## config.mk

```make
export PLATFORM = ihp-sg13g2
export DESIGN_NAME = ext_bus_sequencer
export DESIGN_NICKNAME = d
export VERILOG_FILES = /design/src/rtl/ext_bus_pkg.sv /design/src/rtl/ext_bus_shifter.sv /design/src/rtl/ext_bus_sequencer.sv
export SDC_FILE = /design/constraint.sdc
export NUM_CORES = 1
export LEC_CHECK = 0
export BUFFER_PORTS_ARGS = -buffer_cell sg13g2_buf_2
export CAP_MARGIN = 20
export CORE_MARGIN = 22
export CORE_UTILIZATION = 29
export CTS_BUF_LIST = sg13g2_buf_8
export CTS_CLUSTER_DIAMETER = 30
export DETAILED_ROUTE_END_ITERATION = 6
export PLACE_DENSITY = 0.56
export SKIP_CTS_REPAIR_TIMING = 1
export SLEW_MARGIN = 20
export SYNTH_ARGS = -nofsm -noshare
export SYNTH_HDL_FRONTEND = slang
export SYNTH_HIERARCHICAL = 1
export SYNTH_SLANG_ARGS = --single-unit
export TNS_END_PERCENT = 5
```

## constraint.sdc

```tcl
create_clock -name clk -period 3.2 [get_ports clk]
set_input_delay 0.32 -clock clk [delete_from_list [all_inputs] [get_ports clk]]
set_output_delay 0.32 -clock clk [all_outputs]
set_load 0.03 [all_outputs]
```

## src/rtl/ext_bus_pkg.sv

```systemverilog
// Shared types and helpers for the pin-multiplexed external bus sequencer.
package ext_bus_pkg;

  typedef enum logic [2:0] {
    ST_IDLE,
    ST_ADDR,
    ST_TURN,
    ST_DATA,
    ST_DONE
  } state_t;

  localparam logic [1:0] PH_IDLE = 2'b00;
  localparam logic [1:0] PH_ADDR = 2'b01;
  localparam logic [1:0] PH_DATA = 2'b10;
  localparam logic [1:0] PH_TURN = 2'b11;

  // Number of PIN_W-wide beats needed to carry a field of width a.
  function automatic int ceil_div(input int a, input int b);
    return (a + b - 1) / b;
  endfunction

endpackage

```

## src/rtl/ext_bus_shifter.sv

```systemverilog
// Load / shift-out / shift-in register of N beats; the MSB beat is presented on the pins.
module ext_bus_shifter #(
  parameter int N     = 1,
  parameter int PIN_W = 4
) (
  input  logic               clk,
  input  logic               rst_n,
  input  logic               load,
  input  logic [N*PIN_W-1:0] load_val,
  input  logic               shift,
  input  logic [PIN_W-1:0]   shift_in,
  output logic [PIN_W-1:0]   beat,
  output logic [N*PIN_W-1:0] shifted
);

  localparam int W = N * PIN_W;

  logic [W-1:0] value;

  // A single-beat register has no remaining bits to move up; the new beat replaces it.
  if (N == 1) begin : g_single
    assign shifted = shift_in;
  end else begin : g_multi
    assign shifted = {value[W-PIN_W-1:0], shift_in};
  end

  // NOTE: sequential state is written with non-blocking assignments so every
  // register samples the pre-edge values, independent of process ordering.
  always_ff @(posedge clk or negedge rst_n) begin
    if (!rst_n)     value <= '0;
    else if (load)  value <= load_val;
    else if (shift) value <= shifted;
  end

  assign beat = value[W-1 -: PIN_W];

endmodule

```

## src/rtl/ext_bus_sequencer.sv

```systemverilog
// External memory bus master: serialises CPU requests into address/turnaround/data beats
// on a narrow bidirectional pin group, with wait-states and timeout abort.
module ext_bus_sequencer
  import ext_bus_pkg::*;
#(
  parameter int ADDR_W  = 11,
  parameter int DATA_W  = 4,
  parameter int PIN_W   = 4,
  parameter int TIMEOUT = 15
) (
  input  logic              clk,
  input  logic              rst_n,
  input  logic              req_valid,
  output logic              req_ready,
  input  logic              req_we,
  input  logic [ADDR_W-1:0] req_addr,
  input  logic [DATA_W-1:0] req_wdata,
  output logic              rsp_valid,
  output logic [DATA_W-1:0] rsp_rdata,
  output logic              rsp_err,
  output logic [PIN_W-1:0]  bus_out,
  output logic [PIN_W-1:0]  bus_oe,
  input  logic [PIN_W-1:0]  bus_in,
  output logic              bus_rw,
  output logic [1:0]        bus_phase,
  input  logic              bus_rdy
);

  localparam int AB     = ceil_div(ADDR_W, PIN_W);
  localparam int DB     = ceil_div(DATA_W, PIN_W);
  localparam int AW     = AB * PIN_W;
  localparam int DW     = DB * PIN_W;
  localparam int MAXB   = (AB > DB) ? AB : DB;
  localparam int CNT_W  = $clog2(MAXB + 1);
  localparam int WAIT_W = $clog2(TIMEOUT + 1);

  localparam logic [CNT_W-1:0]  AB_LAST   = CNT_W'(AB - 1);
  localparam logic [CNT_W-1:0]  DB_LAST   = CNT_W'(DB - 1);
  localparam logic [WAIT_W-1:0] WAIT_LAST = WAIT_W'(TIMEOUT - 1);

  state_t              state_q, state_d;
  logic                we_q;
  logic                err_q;
  logic [CNT_W-1:0]    beat_cnt_q;
  logic [WAIT_W-1:0]   wait_cnt_q;
  logic [DATA_W-1:0]   rsp_rdata_q;

  logic                accept, addr_shift, addr_last;
  logic                beat_done, beat_wait, abort, read_done;
  logic [PIN_W-1:0]    addr_beat, data_beat;
  logic [AW-1:0]       addr_shifted;
  logic [DW-1:0]       data_shifted;
  logic                unused_shift_bits;

  ext_bus_shifter #(.N(AB), .PIN_W(PIN_W)) u_addr_shifter (
    .clk      (clk),
    .rst_n    (rst_n),
    .load     (accept),
    .load_val (AW'(req_addr)),
    .shift    (addr_shift),
    .shift_in ('0),
    .beat     (addr_beat),
    .shifted  (addr_shifted)
  );

  // Shared between directions: write data shifts out, read data shifts in from the pins.
  ext_bus_shifter #(.N(DB), .PIN_W(PIN_W)) u_data_shifter (
    .clk      (clk),
    .rst_n    (rst_n),
    .load     (accept),
    .load_val (DW'(req_wdata)),
    .shift    (beat_done),
    .shift_in (bus_in),
    .beat     (data_beat),
    .shifted  (data_shifted)
  );

  assign unused_shift_bits = ^{addr_shifted, data_shifted};
  assign addr_last         = (beat_cnt_q == AB_LAST);

  // NOTE: every signal driven here gets a default first, so no path through the
  // case statement can leave it unassigned and infer a latch.
  always_comb begin
    state_d    = state_q;
    accept     = 1'b0;
    addr_shift = 1'b0;
    beat_done  = 1'b0;
    beat_wait  = 1'b0;
    abort      = 1'b0;
    read_done  = 1'b0;
    unique case (state_q)
      ST_IDLE: begin
        if (req_valid) begin
          accept  = 1'b1;
          state_d = ST_ADDR;
        end
      end
      ST_ADDR: begin
        addr_shift = 1'b1;
        if (addr_last) state_d = we_q ? ST_DATA : ST_TURN;
      end
      ST_TURN: state_d = ST_DATA;
      ST_DATA: begin
        if (bus_rdy) begin
          beat_done = 1'b1;
          if (beat_cnt_q == DB_LAST) begin
            read_done = !we_q;
            state_d   = ST_DONE;
          end
        end else if (wait_cnt_q == WAIT_LAST) begin
          abort   = 1'b1;
          state_d = ST_DONE;
        end else begin
          beat_wait = 1'b1;
        end
      end
      ST_DONE: state_d = ST_IDLE;
      default: state_d = ST_IDLE;
    endcase
  end

  always_ff @(posedge clk or negedge rst_n) begin
    if (!rst_n) begin
      state_q     <= ST_IDLE;
      we_q        <= 1'b0;
      err_q       <= 1'b0;
      beat_cnt_q  <= '0;
      wait_cnt_q  <= '0;
      rsp_rdata_q <= '0;
    end else begin
      state_q <= state_d;
      if (accept) begin
        we_q       <= req_we;
        err_q      <= 1'b0;
        beat_cnt_q <= '0;
        wait_cnt_q <= '0;
      end
      // The beat counter is reused: it returns to zero at the end of the address phase.
      if (addr_shift) beat_cnt_q <= addr_last ? '0 : beat_cnt_q + CNT_W'(1);
      if (beat_done) begin
        beat_cnt_q <= beat_cnt_q + CNT_W'(1);
        wait_cnt_q <= '0;
      end else if (beat_wait) begin
        wait_cnt_q <= wait_cnt_q + WAIT_W'(1);
      end
      if (abort)     err_q       <= 1'b1;
      if (read_done) rsp_rdata_q <= data_shifted[DATA_W-1:0];
    end
  end

  always_comb begin
    bus_phase = PH_IDLE;
    unique case (state_q)
      ST_ADDR: bus_phase = PH_ADDR;
      ST_TURN: bus_phase = PH_TURN;
      ST_DATA: bus_phase = PH_DATA;
      default: bus_phase = PH_IDLE;
    endcase
  end

  logic drive;
  assign drive     = (state_q == ST_ADDR) || ((state_q == ST_DATA) && we_q);
  assign bus_oe    = {PIN_W{drive}};
  assign bus_out   = (state_q == ST_ADDR) ? addr_beat :
                     ((state_q == ST_DATA) && we_q) ? data_beat : '0;
  assign bus_rw    = we_q && (state_q inside {ST_ADDR, ST_TURN, ST_DATA});
  assign req_ready = (state_q == ST_IDLE);
  assign rsp_valid = (state_q == ST_DONE);
  assign rsp_err   = (state_q == ST_DONE) && err_q;
  assign rsp_rdata = rsp_rdata_q;

endmodule

```

---- Word-level counts from Yosys, hierarchy flattened ----
Index checks and enable logic that the tools add are counted.
cells by class
  add/sub/neg operators ................... 2
  equality and inequality tests ........... 10
  multiplexer cells ....................... 37
  reductions and logical operators ........ 14
operators with widths
  kind                                                             number
  4-bit two-way mux                                                7
  12-bit two-way mux                                               2
  1-bit two-way mux                                                17
  3-bit two-way mux                                                5
  3-bit case mux with 4 select lines                               1
  3-bit nonzero test                                               3
  2-bit two-way mux                                                4
  3-bit by 2-bit == test with 1-bit output, second input constant  2
  3-bit inequality test, second input constant                     2
  2-bit case mux with 3 select lines                               1
  2-bit nonzero test                                               3
  4-bit by 1-bit adder with 4-bit output, second input constant    1
  4-bit == test, second input constant                             1
  2-bit inequality test, second input constant                     2
  4-bit AND reduction                                              1
  3-bit by 1-bit == test with 1-bit output, second input constant  1
  3-bit == test, second input constant                             1
  1-bit logical AND                                                3
  3-bit logical NOT                                                1
  2-bit by 1-bit adder with 2-bit output, second input constant    1
  2-bit == test, second input constant                             1
  2-bit logical NOT                                                1
  1-bit logical NOT                                                1
  1-bit logical OR                                                 1
storage, ports and cells
  bits in registers ....................... 31
  bits of input ports ..................... 24
  output and inout bits ................... 18
  logic and storage cells ................. 71

---- Longest topological paths before layout ----
Gate-level depths: netlist of the first run.
  depth in word-level cells ............... 6
  gate-level depth with buffers ........... 7
  depth with buffers taken out ............ 4

---- Hierarchy ----
The synthesis of the first run kept the hierarchy.
modules (own cells, without submodules)
  module                             times used  cells each  area each (µm²)  sequential area each (µm²)
  ext_bus_sequencer                  1           109         1707.3           734.8
  ext_bus_shifter at u_addr_shifter  1           42          1110.4           587.9
  ext_bus_shifter at u_data_shifter  1           16          370.1            196.0

---- Worst setup path before layout of the first run ----
OpenSTA, ideal clock, no wires.
  kind .................................... input to register
  from .................................... input req_valid
  to ...................................... register u_addr_shifter.value[0]
  setup time .............................. 122 ps
  data arrival time ....................... 1273 ps
  data required time ...................... 3078 ps
  slack ................................... 1805 ps
  stages on the path ...................... 4
  buffers on the path ..................... 1
  path through ............................ nand2b_1 nor3_1 buf_2 mux2_1
between the ends
  cells in the longest elaborated chain, start to end .. 3
  elaborated cells between the ends (all ways) .. 4
  those cells by class .................... mux: 3; reduce/logical: 1
RTL lines
  what                                                             RTL line                 RTL
  start, declared                                                  ext_bus_sequencer.sv:13  input logic req_valid,
  1-bit two-way mux (*)                                            ext_bus_sequencer.sv:93  if (req_valid) begin
  1-bit two-way mux (*)                                            ext_bus_sequencer.sv:91  unique case (state_q)
  named net accept                                                 ext_bus_sequencer.sv:48  logic accept, addr_shift, addr_last;
  12-bit two-way mux / 2-bit nonzero test (equally long branches)  n/a
  end signal, assigned                                             ext_bus_shifter.sv:31    else if (load) value <= load_val;
  end signal, assigned                                             ext_bus_shifter.sv:32    else if (shift) value <= shifted;
  end, declared                                                    ext_bus_shifter.sv:18    logic [W-1:0] value;
Mark *: on every way through the listed nets, which the timed path passes. The rest lies on a longest branch.
A chain may end at the register's enable or synchronous reset.

---- Final worst setup path of the first run ----
  from .................................... register state_q[0]
  to ...................................... output bus_out[3]
between the ends
  cells in the longest elaborated chain, start to end .. 4
  elaborated cells between the ends (all ways) .. 5
  those cells by class .................... eq/ne: 2; mux: 2; reduce/logical: 1
RTL lines
  what                                      RTL line                  RTL
  start, declared                           ext_bus_sequencer.sv:41   state_t state_q, state_d;
  start signal, assigned                    ext_bus_sequencer.sv:131  state_q <= state_d;
  3-bit by 2-bit == test with 1-bit output  ext_bus_sequencer.sv:165  ((state_q == ST_DATA) && we_q) ? data_beat : '0;
  1-bit logical AND                         ext_bus_sequencer.sv:165
  4-bit two-way mux                         ext_bus_sequencer.sv:165
  4-bit two-way mux (*)                     ext_bus_sequencer.sv:164  assign bus_out = (state_q == ST_ADDR) ? addr_beat :
  end, declared                             ext_bus_sequencer.sv:21   output logic [PIN_W-1:0] bus_out,
Mark *: on every way between the ends. The rest lies on a longest branch, timed or not.

==> run_results.csv, run 1 <==
group,metric,value,unit
routing,post_drt_wl_per_cell,26.29,um
floorplan,io_pins,42,
sta,drv_fanout,0,
clock_network,clockBufferDepth,2,
placed_design,dp_slack,1.573,ns
global_routing,grt_pass1_vias,1331,
setup_path,worstPathMaxFanout,8,
setup_path,cp.depth,5,
clock_network,numCtsBuffers,9,
sta,rsz0062_at_grt,"no",
sta,setup_viol,0,
final_layout,area_growth_syn_to_layout,16.54,%
synth,synthCells,163,
setup_path,crit_type,"flip-flop to output port",
clock_network,clk_pin_slew,0.02,ns
sta,hold_viol_final,0,
setup_path,path_buf_inv,2,
power,power.density,524.0,nW/um2
routing,ant_nets,0,
global_routing,overflow,0,
setup_path,slowest_delay,0.33,ns
placed_design,dp_hpwl,4502,um
sta,max_slew_margin,79.42,%
clock_network,clock-sinks,31,
setup_path,worstPathArrival,1.43,ns
final_layout,final_nets,240,
sta,finalSetupTns,0,ns
final_layout,multiInputGateArea,1388,um2
sta,maxSlewViolCount,0,
sta,worst_hold_slack,0.2970,ns
clock_network,h-tree-depth,3,
power,ir_worst_vdd,0.003953,V
setup_path,ff2ff_path_depth,8,
final_layout,num_antenna_cells,0,
routing,vias_per_cell,5.698,
sta,finalWorstSetupSlack,1.452,ns
final_layout,final_common_cell,"buf_2",
setup_path,critical_path.slowest_cell,"nand3b_1",
routing,routed_wl,5652,um
synth,synth_warnings,5,
global_routing,grt_pass1_wl,8949,um
global_routing,antenna_found_initial,0,
setup_path,critPathTopFamily,"simple AND/OR/NAND/NOR gates",
routing,drc_errors,0,
synth,syn-cell-area,3159,um2
clock_network,cts_tree,"done",
final_layout,regArea,1519,um2
setup_path,worstPathRequired,2.88,ns
floorplan,core_area,10630,um2
sta,min_period,1.748,ns
power,fin_total_pwr,1.929,mW
floorplan,die_h,148.4,um
placed_design,routabilityCongestion,0.4824,
clock_network,insertion_delay,0.17,ns
final_layout,fillers,692,
placed_design,port_buffers,41,
worst_hold_path,min_path_type,"flip-flop to flip-flop",
setup_path,startpoint_type,"flip-flop",
worst_hold_path,min_path_cells,2,
sta,max_clock_freq,572.1,MHz
sta,worstMarginPinSlew,0.5160,ns
run,cap_violations,0,
setup_path,cp-end-kind,"output port",
final_layout,final_cell_mix,"41 x buf_2, 40 x mux2_1, 31 x dfrbpq_1",
floorplan,initial_core_util,29.71,%
floorplan,num_tap_cells,0,
routing,via_count,1225,
final_layout,drive_above_1_share,25.58,%
synth,syn_avg_cell_area,19.38,um2
floorplan,rows,27,
routing,drt_first_pass_iters,4,
sta,clock_skew,0.003214,ns
global_routing,track_usage,3.843,%
sta,min_period_over_period,54.62,%
floorplan,fp.dieW,148.4,um
setup_path,cp_cell_sequence,"buf_1, nand3b_1, or2_1, o21ai_1, buf_2",
status,outcome,"completed",
global_routing,grt_max_degree,9,
floorplan,dieArea,22010,um2
clock_network,root_buffer,"buf_8",
routing,drtIter0Drc,55,
power,p_leak,454.1,nW
[through the flow]
stage	cells	util [%]	instance area, um2
after CTS	215	34.63	3681
after detailed placement	205	32.58	3464
final	215	34.63	3681
after global placement	205	32.58	3464
after global routing	215	34.63	3681
after floorplan	167	-	3188
[state kept, by name, indices dropped and copies added, names as in the netlist]
name	cells
u_data_shifter/beat	4
err_q	1
we_q	1
state_q	3
rsp_rdata	4
beat_cnt_q	2
u_addr_shifter/value	12
wait_cnt_q	4
[layer usage]
layer,vias up,GRT usage (%),wire length [um]
Metal4,0,0,81
Metal3,23,5.832,2464
Metal1,678,-,-
Metal2,524,10.07,3106
Metal5,-,0,0
[power breakdown]
group          internal [mW]  switching, mW
clock network          0.207          0.112
registers              0.774         0.0760
logic                  0.394          0.366
total                   1.38          0.553
[worst reg2reg max path, stage by stage, from the launching register on]
cell and delay [ns]:
dfrbpq_1 0.22, buf_1 0.13, nor2_1 0.11, and2_1 0.15, buf_1 0.14, buf_1 0.19, buf_1 0.21, mux2_2 0.22
mux2_1 0.11
[path summary, 6_finish.rpt]
path                            startpoint                 endpoint  slack, ns
worst min-delay path                 err_q                    err_q       0.30
min in group asynchronous            rst_n            wait_cnt_q[0]       0.38
worst max register to register  state_q[1]  u_addr_shifter/value[9]       1.59
max in group asynchronous            rst_n  u_addr_shifter/value[5]       2.27
worst max-delay path            state_q[0]               bus_out[3]       1.45
worst min register to register       err_q                    err_q       0.30
[final cells by class]
cell class	count	share of cell area (%)
tie	5	0.9857
clock inverter	1	0.1479
inverter	10	1.479
timing repair buffer	54	12.67
clock buffer	9	5.766
sequential	31	41.25
multi-input combinational	105	37.70
(Power assumes the default switching activity.)
==> run 2, diff against run 1 <==
--- a/config.mk
+++ b/config.mk
@@ -12,7 +12,7 @@
 export CTS_BUF_LIST = sg13g2_buf_8
 export CTS_CLUSTER_DIAMETER = 30
 export DETAILED_ROUTE_END_ITERATION = 6
-export PLACE_DENSITY = 0.56
+export PLACE_DENSITY = 0.57
 export SKIP_CTS_REPAIR_TIMING = 1
 export SLEW_MARGIN = 20
 export SYNTH_ARGS = -nofsm -noshare
==> constraint.sdc (replaced) <==
create_clock -name clk -period 1.52 [get_ports clk]
set_input_delay 0.152 -clock clk [delete_from_list [all_inputs] [get_ports clk]]
set_output_delay 0.152 -clock clk [all_outputs]
set_load 0.03 [all_outputs]
==> run_results.csv, run 2 (synthesis results as in run 1) <==
group,metric,value,unit
final_layout,drive_above_1_share,26.27,%
global_routing,track_usage,3.870,%
routing,via_count,1258,
setup_path,ff2ff_path_depth,5,
sta,clock_skew,0.001595,ns
final_layout,largest_reg_flops,12,
floorplan,dieArea,22010,um2
clock_network,cts_tree,"done",
routing,drc_errors,0,
sta,setup_viol,0,
setup_path,cp-end-kind,"output port",
setup_path,rr_endpoint,"u_addr_shifter/value[9]",
sta,max_clock_freq,734.5,MHz
setup_path,crit_end,"bus_out[1]",
clock_network,clock-sinks,31,
power,clkPwrFrac,16.2,%
sta,worstMarginPinSlew,0.2844,ns
sta,drv_fanout,0,
worst_hold_path,min_path_type,"input port to flip-flop",
routing,routed_wl,5862,um
routing,post_drt_wl_per_cell,27.01,um
final_layout,utilization,34.80,%
floorplan,fp.dieW,148.4,um
setup_path,cp_cell_sequence,"nor2_1, and2_1, buf_1, nand2_1, o21ai_1, buf_2",
power,share_seq_of_total_power,43.9,%
sta,rsz0062_at_grt,"no",
power,ir_worst_vdd,0.008632,V
worst_hold_path,hp-start,"req_addr[3]",
setup_path,critical_path.slowest_cell,"and2_1",
placed_design,port_buffers,41,
setup_path,cp.depth,6,
floorplan,core_area,10630,um2
floorplan,rows,27,
power,power.switching,1.178,mW
setup_path,slowest_delay,0.23,ns
global_routing,grt_max_degree,9,
setup_path,worstPathMaxFanout,8,
final_layout,final_common_cell,"buf_2",
global_routing,overflow,0,
setup_path,reg2reg_setup_slack,0.34,ns
power,p_int,2.900,mW
status,outcome,"completed",
setup_path,worstPathArrival,1.21,ns
sta,finalSetupTns,0,ns
run,cap_violations,0,
power,p_sw_share,28.88,%
routing,vias_per_cell,5.797,
sta,max_slew_margin,88.66,%
final_layout,top_register,"u_addr_shifter/value",
final_layout,fillers,690,
setup_path,critPathTopFamily,"simple AND/OR/NAND/NOR gates",
placed_design,routabilityCongestion,0.5056,
sta,maxSlewViolCount,0,
sta,hold_viol_final,0,
setup_path,path_buf_inv,2,
routing,drt_first_pass_iters,4,
power,p_leak,452.5,nW
routing,ant_nets,0,
floorplan,die_h,148.4,um
final_layout,final_nets,242,
routing,drtIter0Drc,46,
global_routing,grt_pass1_vias,1371,
final_layout,area_growth_syn_to_layout,17.12,%
sta,min_period,1.361,ns
final_layout,num_antenna_cells,0,
clock_network,insertion_delay,0.17,ns
placed_design,dp_hpwl,4657,um
setup_path,setup.worst_path.start,"state_q[1]",
setup_path,worstPathRequired,1.37,ns
power,combPwrFrac,39.9,%
clock_network,root_buffer,"buf_8",
floorplan,num_tap_cells,0,
final_layout,final_cell_mix,"43 x buf_2, 40 x mux2_1, 31 x dfrbpq_1",
global_routing,antenna_found_initial,0,
setup_path,crit_type,"flip-flop to output port",
setup_path,startpoint_type,"flip-flop",
clock_network,clk_pin_slew,0.03,ns
final_layout,instances_no_fill,217,
floorplan,io_pins,42,
clock_network,h-tree-depth,3,
placed_design,dp.cells,207,
global_routing,grt_pass1_wl,9108,um
setup_path,rr_startpoint,"state_q[1]",
clock_network,clockBufferDepth,2,
floorplan,initial_core_util,29.71,%
clock_network,numCtsBuffers,9,
power,power.density,1103,nW/um2
sta,min_period_over_period,89.57,%
==> run 2: metal layers <==
| metal | routed length, um | up-vias | track usage (%) |
|---|---|---|---|
| Metal4 | 76 | 0 | 0 |
| Metal1 | - | 683 | - |
| Metal2 | 3099 | 560 | 9.581 |
| Metal5 | 0 | - | 0 |
| Metal3 | 2687 | 15 | 6.298 |
==> run 2: final cells by class <==
| type | instances | area (um2) | share of cell area (%) |
|---|---|---|---|
| Timing Repair Buffer | 56 | 484.4 | 13.09 |
| Clock buffer | 9 | 212.3 | 5.738 |
| Multi-Input combinational cell | 105 | 1388 | 37.52 |
| Tie cell | 5 | 36.29 | 0.9809 |
| Clock inverter | 1 | 5.443 | 0.1471 |
| Sequential cell | 31 | 1519 | 41.05 |
| Inverter | 10 | 54.43 | 1.471 |
==> run 2: worst min path at each step <==
stage                                          to  slack (ns)  cells after the start
after floorplan                     beat_cnt_q[0]        0.25                      0
after global placement                      err_q        0.30                      2
after detailed placement                    err_q        0.30                      2
after CTS                 u_addr_shifter/value[3]        0.16                      2
after global routing      u_addr_shifter/value[3]        0.16                      2
final                     u_addr_shifter/value[3]        0.17                      2
==> run 2: power by group through the flow <==
stage	logic, mW	clock network (mW)	registers (mW)
3_3_place_gp	1.64	0	1.80
6_report	1.63	0.660	1.79
2_1_floorplan	1.35	0	1.78
3_5_place_dp	1.64	0	1.80
5_1_grt	1.77	0.711	1.83
4_1_cts	1.65	0.676	1.79
==> run 2: worst reg2reg max path: stages (launching register included) <==
cell and delay, ns:
dfrbpq_1 0.21, nor2_1 0.12, and2_1 0.24, buf_2 0.19, mux2_2 0.20, mux2_1 0.11
==> run 2: per-stage QoR <==
| step | hold slack [ns] | power (mW) | instance area [um2] | setup slack, ns |
|---|---|---|---|---|
| after detailed placement | 0.2965 | 3.441 | 3482 | 0.3427 |
| after global placement | 0.2962 | 3.439 | 3482 | 0.3451 |
| after floorplan | 0.2490 | 3.127 | 3188 | 0.1588 |
| after CTS | 0.1647 | 4.125 | 3700 | 0.1617 |
| after global routing | 0.1616 | 4.307 | 3700 | 0.03135 |
| final | 0.1729 | 4.079 | 3700 | 0.1585 |
==> run 3, diff against run 2 <==
--- a/config.mk
+++ b/config.mk
@@ -9,7 +9,7 @@
 export CAP_MARGIN = 20
 export CORE_MARGIN = 22
 export CORE_UTILIZATION = 29
-export CTS_BUF_LIST = sg13g2_buf_8
+export CTS_BUF_LIST = sg13g2_buf_4
 export CTS_CLUSTER_DIAMETER = 30
 export DETAILED_ROUTE_END_ITERATION = 6
 export PLACE_DENSITY = 0.57
==> constraint.sdc (replaced) <==
create_clock -name clk -period 1.52 [get_ports clk]
set_input_delay 0.304 -clock clk [delete_from_list [all_inputs] [get_ports clk]]
set_output_delay 0.304 -clock clk [all_outputs]
set_load 0.03 [all_outputs]
==> run_results.csv, run 3 (synthesis results as in run 1) <==
group,metric,value,unit
clock_network,clockBufferDepth,2,
sta,max_slew_margin,87.13,%
placed_design,dp_hpwl,4679,um
routing,metal4_length,174,um
setup_path,crit_type,"flip-flop to output port",
final_layout,final_cell_mix,"46 x buf_2, 40 x mux2_1, 31 x dfrbpq_1",
setup_path,slowest_delay,0.26,ns
final_layout,largest_reg_flops,12,
global_routing,track_usage,3.907,%
final_layout,area_growth_syn_to_layout,15.34,%
floorplan,io_pins,42,
floorplan,dieArea,22010,um2
global_routing,grt_pass1_wl,9028,um
sta,clock_skew,0.004800,ns
sta,maxSlewViolCount,0,
routing,drt_first_pass_iters,4,
routing,ant_nets,0,
clock_network,numCtsBuffers,9,
sta,rsz0062_at_grt,"no",
clock_network,clk_pin_slew,0.04,ns
floorplan,fp.dieW,148.4,um
routing,wl_metal2,3047,um
routing,vias_per_cell,5.804,
power,p_int,2.699,mW
power,p_sw_share,29.71,%
setup_path,worstPathArrival,1.06,ns
floorplan,core_area,10630,um2
sta,drv_fanout,0,
power,ir_worst_vdd,0.007500,V
global_routing,grt_pass1_vias,1389,
routing,metal3_length,2682,um
setup_path,critical_path.slowest_cell,"dfrbpq_1",
clock_network,h-tree-depth,3,
routing,drc_errors,0,
clock_network,insertion_delay,0.22,ns
routing,drtIter0Drc,48,
clock_network,root_buffer,"buf_4",
setup_path,startpoint_type,"flip-flop",
setup_path,cp_cell_sequence,"nand3b_1, or2_1, o21ai_1, buf_2",
placed_design,port_buffers,41,
power,fin_total_pwr,3.840,mW
sta,setup_viol,0,
floorplan,num_tap_cells,0,
global_routing,overflow,0,
final_layout,utilization,34.27,%
setup_path,cp-end-kind,"output port",
routing,post_drt_wl_per_cell,26.95,um
power,p_leak,451.9,nW
worst_hold_path,min_path_type,"input port to flip-flop",
sta,max_clock_freq,733.8,MHz
sta,finalSetupTns,0,ns
sta,hold_viol_final,0,
power,combPwrFrac,42.9,%
final_layout,top_register,"u_addr_shifter/value",
routing,top_layer,"Metal4",
final_layout,num_antenna_cells,0,
routing,routed_wl,5903,um
routing,via_count,1271,
setup_path,worstPathRequired,1.22,ns
run,cap_violations,0,
clock_network,cts_tree,"done",
floorplan,rows,27,
global_routing,grt_max_degree,9,
setup_path,worstPathMaxFanout,7,
placed_design,routabilityCongestion,0.4911,
status,outcome,"completed",
power,power.switching,1.141,mW
floorplan,die_h,148.4,um
sta,min_period,1.363,ns
final_layout,final_common_cell,"buf_2",
global_routing,antenna_found_initial,0,
power,share_seq_of_total_power,46.5,%
floorplan,initial_core_util,29.71,%
sta,worstMarginPinSlew,0.3226,ns
final_layout,drive_above_1_share,28.31,%
clock_network,clock-sinks,31,
sta,min_period_over_period,89.66,%
power,power.density,1054,nW/um2
power,clkPwrFrac,10.6,%
final_layout,final_nets,244,
## run 3: cell count changes in the layout (fill, tap and decap cells not counted), sizes merged
| cell | before | now |
|---|---|---|
| buf | 65 | 67 |
## run 3: worst paths after layout
check,startpoint,endpoint,slack [ns],depth (start not counted)
hold / removal,req_wdata[1],u_data_shifter/beat[1],0.27,2
hold reg to reg,err_q,err_q,0.31,2
min in group asynchronous,rst_n,u_addr_shifter/value[11],0.33,1
setup / recovery,state_q[0],bus_out[3],0.16,4
setup reg to reg,state_q[2],state_q[1],0.29,5
max in group asynchronous,rst_n,state_q[0],0.88,2
## run 3: final cells by class
type	count	area, um2
repair buffers	58	504.4
flip-flops and latches	31	1519
multi-input cells	105	1393
clock inverters	1	5.443
tie cells	5	36.29
fillers	704	6987
clock buffers	9	130.6
inverters	10	54.43
## run 3: metal layers
metal / vias up / global-route usage (%)
Metal1: 684 / -
Metal2: 569 / 10.11
Metal5: - / 0
Metal3: 18 / 6.025
Metal4: 0 / 0
## run 3: through the flow
step	cells	setup slack [ns]	cell area (um2)	hold slack, ns
6_report	219	0.1572	3643	0.2717
2_1_floorplan	167	0.1412	3188	0.2757
4_1_cts	219	0.07104	3638	0.2569
3_5_place_dp	209	0.2797	3502	0.2991
3_3_place_gp	209	0.2803	3502	0.3031
5_1_grt	219	0.01423	3643	0.2431
## run 3: critical path: cells and delay by family, from the launching register on
kind / cells / cell delay, ns
and+or+nand+nor: 2 / 0.31
DFF: 1 / 0.26
buffers and inverters: 1 / 0.15
AOI/OAI and AO/OA: 1 / 0.13
## run 3: power groups by stage
stage | sequential, mW | clock [mW] | combinational, mW
floorplan | 1.78 | 0 | 1.35
global placement | 1.80 | 0 | 1.65
detailed placement | 1.80 | 0 | 1.65
CTS | 1.79 | 0.427 | 1.66
global route | 1.82 | 0.464 | 1.78
finish | 1.79 | 0.409 | 1.65
